`src/rtl/if_stage.sv`:
```
// Instruction-fetch stage: owns the PC, runs the imem req/ready handshake and drives the IF/ID register.
// Redirects that arrive during an outstanding fetch are parked until the response retires, then applied.
//
// state   | meaning
// S_FETCH | request outstanding at pc; response either delivered, parked in hbuf, or killed
// S_HOLD  | response arrived under stall; word parked in hbuf, no request issued
module if_stage #(
   parameter logic [31:0] RESET_PC  = 32'h0000_0000,
   parameter logic [31:0] NOP_INSTR = 32'h0000_0013
) (
   input  logic        clk,
   input  logic        rst,
   input  logic        stall,
   input  logic        flush,
   input  logic        redirect_valid,
   input  logic [31:0] redirect_pc,
   output logic        imem_req,
   output logic [31:0] imem_addr,
   input  logic        imem_ready,
   input  logic [31:0] imem_rdata,
   output logic [31:0] IF_pc_out,
   output logic [31:0] IF_instr_out,
   output logic        IF_valid
);

   localparam logic [0:0] S_FETCH = 1'b0;
   localparam logic [0:0] S_HOLD  = 1'b1;

   logic [0:0]  state, state_nxt;
   logic [31:0] pc, pc_nxt;
   logic        pend, pend_nxt;
   logic [31:0] pend_pc, pend_pc_nxt;
   logic [31:0] hbuf, hbuf_nxt;
   logic        deliver;
   logic [31:0] deliver_instr;
   logic [31:0] redir_tgt;
   logic [31:0] pc_inc;
   logic        kill;

   assign redir_tgt = {redirect_pc[31:2], 2'b00};
   assign pc_inc    = pc + 32'd4;
   assign kill      = pend | redirect_valid;

   assign imem_req  = (state == S_FETCH) && !rst;
   assign imem_addr = pc;

   always_comb begin
      state_nxt     = state;
      pc_nxt        = pc;
      pend_nxt      = pend;
      pend_pc_nxt   = pend_pc;
      hbuf_nxt      = hbuf;
      deliver       = 1'b0;
      deliver_instr = hbuf;
      case (state)
         S_FETCH: begin
            if (!imem_ready) begin
               // the address must stay put until the memory answers, so park the target
               if (redirect_valid) begin
                  pend_nxt    = 1'b1;
                  pend_pc_nxt = redir_tgt;
               end
            end else if (kill) begin
               pc_nxt   = redirect_valid ? redir_tgt : pend_pc;
               pend_nxt = 1'b0;
            end else if (stall) begin
               hbuf_nxt  = imem_rdata;
               state_nxt = S_HOLD;
            end else begin
               deliver       = 1'b1;
               deliver_instr = imem_rdata;
               pc_nxt        = pc_inc;
            end
         end
         S_HOLD: begin
            if (redirect_valid) begin
               pc_nxt    = redir_tgt;
               state_nxt = S_FETCH;
            end else if (!stall) begin
               deliver   = 1'b1;
               pc_nxt    = pc_inc;
               state_nxt = S_FETCH;
            end
         end
         default: state_nxt = S_FETCH;
      endcase
   end

   always_ff @(posedge clk) begin
      if (rst) begin
         state   <= S_FETCH;
         pc      <= {RESET_PC[31:2], 2'b00};
         pend    <= 1'b0;
         pend_pc <= 32'd0;
         hbuf    <= NOP_INSTR;
      end else begin
         state   <= state_nxt;
         pc      <= pc_nxt;
         pend    <= pend_nxt;
         pend_pc <= pend_pc_nxt;
         hbuf    <= hbuf_nxt;
      end
   end

   // IF/ID: flush beats stall beats delivery; anything else is a bubble that keeps the old pc
   always_ff @(posedge clk) begin
      if (rst) begin
         IF_pc_out    <= 32'd0;
         IF_instr_out <= NOP_INSTR;
         IF_valid     <= 1'b0;
      end else if (flush) begin
         IF_instr_out <= NOP_INSTR;
         IF_valid     <= 1'b0;
      end else if (stall) begin
         IF_valid     <= IF_valid;
      end else if (deliver) begin
         IF_pc_out    <= pc;
         IF_instr_out <= deliver_instr;
         IF_valid     <= 1'b1;
      end else begin
         IF_instr_out <= NOP_INSTR;
         IF_valid     <= 1'b0;
      end
   end

endmodule
```
`config.mk`:
```
export PLATFORM = ihp-sg13g2
export DESIGN_NAME = if_stage
export DESIGN_NICKNAME = d
export VERILOG_FILES = /design/src/rtl/if_stage.sv
export SDC_FILE = /design/constraint.sdc
export NUM_CORES = 1
export LEC_CHECK = 0
export ABC_AREA = 1
export BUFFER_PORTS_ARGS = -buffer_cell sg13g2_buf_4
export CAP_MARGIN = 20
export CORE_ASPECT_RATIO = 0.9
export CORE_MARGIN = 25
export CORE_UTILIZATION = 50
export CTS_CLUSTER_DIAMETER = 120
export DETAILED_ROUTE_END_ITERATION = 8
export PLACE_DENSITY = 0.73
export SLEW_MARGIN = 30
export SYNTH_ARGS = -nofsm -noshare
export SYNTH_HDL_FRONTEND = slang
export SYNTH_SLANG_ARGS = --single-unit
```
`constraint.sdc`:
```
create_clock -name clk -period 1.8 [get_ports clk]
set_input_delay 0.18 -clock clk [delete_from_list [all_inputs] [get_ports clk]]
set_output_delay 0.18 -clock clk [all_outputs]
set_load 0.05 [all_outputs]
```
==> metrics.md, run 1 <==
| Metric | Value |
|---|---|
| Max-cap violations | `0` |
| Post-route DRC | `0` |
| Syn Area/Cell | `15.08 µm²` |
| Post-synthesis cell area | `0.01502 mm²` |
| Longest Clk Path Bufs | `3` |
| Iteration-0 DRC Markers | `403` |
| Final Hold Viols | `0` |
| Clock latency at the later pin of the worst-skew pair | `370 ps` |
| Core Region | `0.02957 mm²` |
| Final HPWL DP | `28.09 mm` |
| Failing checks | `fanout limit` |
| Routability cong. | `0.5380` |
| Setup Buffers After CTS | `0` |
| Clock Sinks | `163` |
| Wire per inst | `24.86 µm` |
| RSZ-0062 raised after global routing | `false` |
| GRT Overall Usage | `0.09385` |
| First-pass GRT wire length | `54.53 mm` |
| Starting density of the core | `0.5080` |
| Peak VDD IR | `7840 µV` |
| Diode count | `0` |
| Startpoint Class | `primary input` |
| Layout net count | `1,499` |
| Synth Register Bits | `163` |
| I/O Buffers | `165` |
| Vias/cell | `5.563` |
| Final count of negative-setup-slack endpoints | `0` |
| Chip height | `214.4 µm` |
| Drt first pass iters | `5` |
| Crit Path Max Fanout | `8` |
| Top cells by count, synth | `a21oi_1 (174), o21ai_1 (173), dfrbpq_1 (163)` |
| Share of layout cells above drive strength 1 | `0.1692` |
| I/O pin cnt | `168` |
| Clock-pin slew on the worst setup and hold paths | `30 ps` |
| Setup_tns | `0 ps` |
| Yosys warns | `1` |
| Grt total ovfl | `0` |
| Final Cell Area | `0.02056 mm²` |
| Worst slew pin tran | `334.9 ps` |
| Filler cells | `1,489` |
| Synth Flop Type | `dfrbpq_1` |
| Vias | `7,955` |
| CTS tree | `built` |
| Final period util | `0.8760` |
| Most numerous cell in the Yosys netlist | `a21oi_1` |
| Yosys top cell area share | `0.5316` |
| Sequential cell area fraction in the yosys report | `0.5316` |
| Routed wl Metal3 | `16.72 mm` |
| Worst Path Arrival | `1800 ps` |
| Layout Utilization | `0.6954` |
| Placed Instances | `1,365` |
| Pin count of the biggest net entering global routing | `17` |
| Status | `finished, violations left` |
| CTS root buf | `buf_8` |
| Final Non-Filler Cells | `1,430` |
| Wl on Metal2 | `17.83 mm` |
| Power per cell area | `478.0 mW/mm²` |
| Critical Path Sink Type | `register` |
| Synth area leaders | `dfrbpq_1 (53%), a21oi_1 (11%), o21ai_1 (10%)` |
| Cell variety after synth | `28` |
| Area growth, synth to finish | `36.89%` |
| Skew final | `5.416 ps` |
| Mapped Cells | `996` |
| Tap cells | `0` |
| Final worst setup slack | `223.2 ps` |
| Leading area contributor after synthesis | `dfrbpq_1` |
| Tmin final | `1577 ps` |
| DRT Wirelength | `35.55 mm` |
| Crit path required time | `2020 ps` |
| Post-detailed-route count of antenna-violating nets | `0` |
| DP Worst Slack | `262.6 ps` |
| DIE AREA | `0.04990 mm²` |
| Slew Limit Fails | `0` |
| Vias in the first global route | `8,116` |
| Die X | `232.7 µm` |
| Cell Rows | `43` |
| LEAKAGE | `691.3 nW` |
| Antenna violations before repair | `0` |
| Worst hold path type | `in -> reg` |
| Htree depth | `5` |
| Fmax | `0.6342 GHz` |
| CTS buffer count | `49` |
| Slew HR | `0.8664` |
| Post-DP Area | `0.01883 mm²` |
| Routed length on Metal4 | `946 µm` |
| Max-fanout violation count | `1` |
| Setup CP Type | `in -> reg` |
## power breakdown
group          total, mW  internal [mW]  switching [mW]
Clock               3.84           2.64            1.20
Sequential          5.16           5.08          0.0839
Combinational      0.827          0.299           0.528
Total               9.83           8.02            1.81
## repair_timing
item / CTS / global route
resized for setup: 0 / 0
endpoints found under the hold margin: 11 / 2
hold buffers: 11 / 2
## worst paths after layout
| check | slack, ps | to | cells after the start | startpoint |
|---|---|---|---|---|
| max | 220 | imem_addr[19] | 12 | stall |
| min | 20 | pend_pc[13] | 3 | redirect_pc[13] |
| max reg2reg | 260 | IF_instr_out[18] | 12 | state |
| min reg2reg | 290 | pend_pc[3] | 2 | pend_pc[3] |
## layer usage
metal,track usage,share of wire,up-vias
Metal1,-,-,4187
Metal2,0.2240,0.50,3563
Metal3,0.1580,0.47,200
Metal4,0.0007098,0.027,5
Metal5,0,0.0015,-
## metrics by stage
stage                     total power, mW  hold WS (ps)
final                               9.828         19.06
after global routing                10.10         3.395
after CTS                           9.847         3.053
after detailed placement            6.000         278.7
after global placement              5.983         275.4
after floorplan                     5.653         264.3
## layout make-up
class,instances,area [µm²],share of cell area
clock inverters,3,16.33,0.0007941
multi-input cells,631,5686,0.2765
inverters,132,736.6,0.03582
clock buffers,49,1504,0.07315
repair buffers,289,3451,0.1678
flip-flops and latches,163,7985,0.3883
tie cells,163,1183,0.05753
## flip-flops by register name (all words and copies together) (netlist names)
signal,cells
pend_pc,32
IF_instr_out,32
state,1
IF_pc_out,32
hbuf,32
imem_addr,32
IF_valid,1
pend,1
## critical path, stage by stage
cell	delay (ps)
dlygate4sd3_1	370
buf_4	120
inv_8	40
nand3_1	180
nor3_2	170
buf_1	170
nand2_2	110
nor2_1	130
nand2_1	70
nand2_1	40
nand3_1	70
a221oi_1	140
## cell usage in the layout, fill, tap and decap left out, drive strengths merged
master | netlist | routed
nand3 | 24 | 24
xor2 | 1 | 1
dlygate4sd3 | 0 | 13
nand4 | 2 | 2
and3 | 1 | 1
a21oi | 175 | 175
nand2b | 6 | 6
buf | 69 | 325
nor3 | 12 | 12
nor2b | 8 | 8
nand3b | 3 | 3
nor2 | 81 | 81
xnor2 | 5 | 5
a221oi | 22 | 22
dfrbpq | 163 | 163
inv | 132 | 135
a21o | 5 | 5
nand2 | 97 | 97
o21ai | 173 | 173
tiehi | 1 | 163
a22oi | 16 | 16
## cells by family (layout without fill, tap and decap cells)
family,count (synthesis),in the layout,share of synthesized area
buf+inv,201,473,0.08939
other cells,1,163,0.0004832
xor+xnor,6,6,0.005798
simple gates,234,234,0.1251
flops,163,163,0.5316
compound gates,391,391,0.2476
Note: power is estimated with default switching activity, not from simulation.
==> run 2, diff against run 1 <==
--- a/config.mk
+++ b/config.mk
@@ -13,7 +13,7 @@
 export CORE_UTILIZATION = 50
 export CTS_CLUSTER_DIAMETER = 120
 export DETAILED_ROUTE_END_ITERATION = 8
-export PLACE_DENSITY = 0.73
+export PLACE_DENSITY = 0.76
 export SLEW_MARGIN = 30
 export SYNTH_ARGS = -nofsm -noshare
 export SYNTH_HDL_FRONTEND = slang
==> constraint.sdc (replaced) <==
create_clock -name clk -period 1.3 [get_ports clk]
set_input_delay 0.13 -clock clk [delete_from_list [all_inputs] [get_ports clk]]
set_output_delay 0.13 -clock clk [all_outputs]
set_load 0.05 [all_outputs]
==> run 2 against run 1 <==
Effect of this change: the run ends with fanout limit, setup timing unresolved; combinational power increased by 62%; total power is 41% higher; sequential share of layout area shrank 2.7 points; cell area is 8.0% higher; first-iteration DRC count is 50% higher; count of clock-buffer cells in the layout grew 3; via count is 7.8% higher; clock skew grew 1.2 ps; critical path type unchanged; critical endpoint is now imem_addr[31]; largest cell class unchanged.
==> metrics.md, run 2 (synthesized netlist as in run 1, its figures left out) <==
| Metric | Value |
|---|---|
| Filler cells | `1,314 (-12%)` |
| Fin Hold WS | `29.07 ps (+10.01 ps)` |
| Critical path buffers and inverters | `4 (unchanged)` |
| R2R cell count | `11 (-1)` |
| Grt total ovfl | `0 (unchanged)` |
| CTS tree | `built` |
| Max-fanout violation count | `1 (unchanged)` |
| Commonest non-fill, non-tap cell in the layout | `buf_4` |
| Layout net count | `1,621 (+8.1%)` |
| Slew Limit Fails | `0 (unchanged)` |
| Chip height | `214.4 µm (unchanged)` |
| Worst Path Arrival | `1650 ps (-150 ps)` |
| Setup CP Type | `in -> reg` |
| Hold path cells | `3 (unchanged)` |
| Vias in the first global route | `8,485 (+4.5%)` |
| Cell Rows | `43 (unchanged)` |
| CTS root buf | `buf_8` |
| Area growth, synth to finish | `47.80%` |
| Routed wl Metal3 | `16.96 mm (+1.4%)` |
| RSZ-0062 raised after global routing | `true` |
| Fmax | `0.7149 GHz` |
| Worst reg2reg path endpoint | `imem_addr[31]` |
| Layout Utilization | `0.7508 (+0.05541)` |
| Tap cells | `0 (unchanged)` |
| Vias/cell | `5.513 (-0.91%)` |
| Crit path required time | `1550 ps (-470 ps)` |
| Wire per inst | `24.60 µm (-1.0%)` |
| Worst-path cell chain | `dlygate4sd3_1 > buf_4 > inv_8 > nand3_1 > nor3_2 > nand4_1 > buf_2 > nor3_2 > nand2_2 > nand2_2 > nand3_1 > a21oi_2` |
| Routability cong. | `0.5413 (+0.61%)` |
| Clock-pin slew on the worst setup and hold paths | `30 ps (about the same)` |
| Wl on Metal2 | `19.62 mm (+10%)` |
| Iteration-0 DRC Markers | `605 (+50%)` |
| Worst reg2reg setup slack | `-70 ps (-330 ps)` |
| Skew final | `6.575 ps (+1.159 ps)` |
| Max-cap violations | `0 (unchanged)` |
| I/O pin cnt | `168 (unchanged)` |
| Area of the multi-input gates | `0.005808 mm² (+2.1%)` |
| Die X | `232.7 µm (unchanged)` |
| Critical Path Slowest Stage Cell | `dlygate4sd3_1` |
| Hold_sp | `imem_rdata[18]` |
| Sink of the worst hold path | `hbuf[18]` |
| Final period util | `1.076` |
| DRT Wirelength | `38.25 mm (+7.6%)` |
| Reg2Reg Launch Point | `imem_addr[6]` |
| I/O Buffers | `165 (unchanged)` |
| Htree depth | `5 (unchanged)` |
| GRT Overall Usage | `0.09914 (+0.005281)` |
| Final worst setup slack | `-98.71 ps (-321.9 ps)` |
| Slew HR | `0.8795 (+0.01304)` |
| Vias | `8,572 (+7.8%)` |
| Final Cell Area | `0.02220 mm² (+8.0%)` |
| Failing checks | `fanout limit, setup timing` |
| Antenna violations before repair | `0 (unchanged)` |
| Crit Path Max Fanout | `7 (-1)` |
| Diode count | `0 (unchanged)` |
| Post-detailed-route count of antenna-violating nets | `0 (unchanged)` |
| Critical Path Sink Type | `register` |
| Status | `finished, violations left` |
| Starting density of the core | `0.5080 (unchanged)` |
| Final Hold Viols | `0 (unchanged)` |
| Drt first pass iters | `4 (-1)` |
| Longest Clk Path Bufs | `3 (unchanged)` |
| Core Region | `0.02957 mm² (unchanged)` |
| Post-route DRC | `0 (unchanged)` |
| Startpoint Class | `primary input` |
| Clock Sinks | `163 (unchanged)` |
| Post-DP Area | `0.01940 mm² (+3.0%)` |
| Final Non-Filler Cells | `1,555 (+8.7%)` |
| Power per cell area | `624.2 mW/mm² (+31%)` |
| Cell family with most CP delay | `simple AND/OR/NAND/NOR gates` |
| First-pass GRT wire length | `57.36 mm (+5.2%)` |
| LEAKAGE | `636.9 nW (-7.9%)` |
| DP Worst Slack | `-26.44 ps (-289.1 ps)` |
| Placed Instances | `1,417 (+3.8%)` |
| Worst slew pin tran | `302.2 ps (-32.69 ps)` |
| FF+latch area | `0.008023 mm² (+0.48%)` |
| Final count of negative-setup-slack endpoints | `9 (+9)` |
| Tmin final | `1399 ps` |
| Most frequent cells in the layout | `buf_4 (177), o21ai_1 (173), a21oi_1 (171)` |
| Final HPWL DP | `29.36 mm (+4.5%)` |
| Peak VDD IR | `13,090 µV (+67%)` |
| DIE AREA | `0.04990 mm² (unchanged)` |
| Share of layout cells above drive strength 1 | `0.2161 (+0.04685)` |
| Routed length on Metal4 | `1.648 mm (+74%)` |
| CTS buffer count | `49 (unchanged)` |
| Delay of the slowest critical-path stage | `380 ps (about the same)` |
| Clock latency at the later pin of the worst-skew pair | `370 ps (about the same)` |
| Pin count of the biggest net entering global routing | `17 (unchanged)` |
| Worst hold path type | `in -> reg` |
==> run 2: how the worst max path moves through the flow <==
stage	slack [ps]	startpoint	to	cells after the start
detailed placement	-30	imem_addr[2]	imem_addr[18]	12
global placement	-20	state	imem_addr[7]	6
global route	-160	imem_addr[8]	imem_addr[31]	10
finish	-100	stall	imem_addr[31]	12
floorplan	-30	imem_addr[5]	imem_addr[31]	10
CTS	-3	imem_addr[19]	imem_addr[31]	11
==> run 2: where the power goes <==
group	internal (mW)	switching, mW
Sequential	7.05	0.0813
Combinational	0.528	0.812
Clock	3.68	1.71
==> run 2: timing repair <==
action,in CTS,in global routing
hold endpoints to repair,51,1
pin swaps,4,22
hold buffers,50,1
endpoints found under the setup margin,11,94
cloned,0,0
resized for setup,4,47
setup buffers,2,30
==> run 2: layout make-up <==
class	instances	area share
multi-input cells	631	0.2616
clock buffers	52	0.06873
repair buffers	411	0.2206
tie cells	163	0.05329
inverters	132	0.03367
flip-flops and latches	163	0.3614
clock inverters	3	0.0007355
==> run 2: metrics by stage <==
stage | power (mW) | TNS [ps]
3_3_place_gp | 8.345 | -17.77
5_1_grt | 14.25 | -1459
2_1_floorplan | 7.840 | -31.47
4_1_cts | 13.84 | -3.581
6_report | 13.86 | -381.2
3_5_place_dp | 8.376 | -108.2
==> run 2: metal layers <==
metal / vias to the layer above / global-route usage / part of all wire
Metal3: 299 / 0.1591 / 0.44
Metal2: 3823 / 0.2453 / 0.51
Metal5: - / 0 / 0.00071
Metal4: 8 / 0.002218 / 0.043
Metal1: 4442 / - / -
==> run 2: worst register-to-register path, stage by stage (launching register included) <==
cell	delay [ps]
dfrbpq_2	190
nand2_2	60
nor2b_2	60
nand2_2	60
nor3_2	150
nand4_1	190
buf_2	130
nor3_2	140
nand2_2	70
nand2_2	40
nand3_1	90
a21oi_2	70
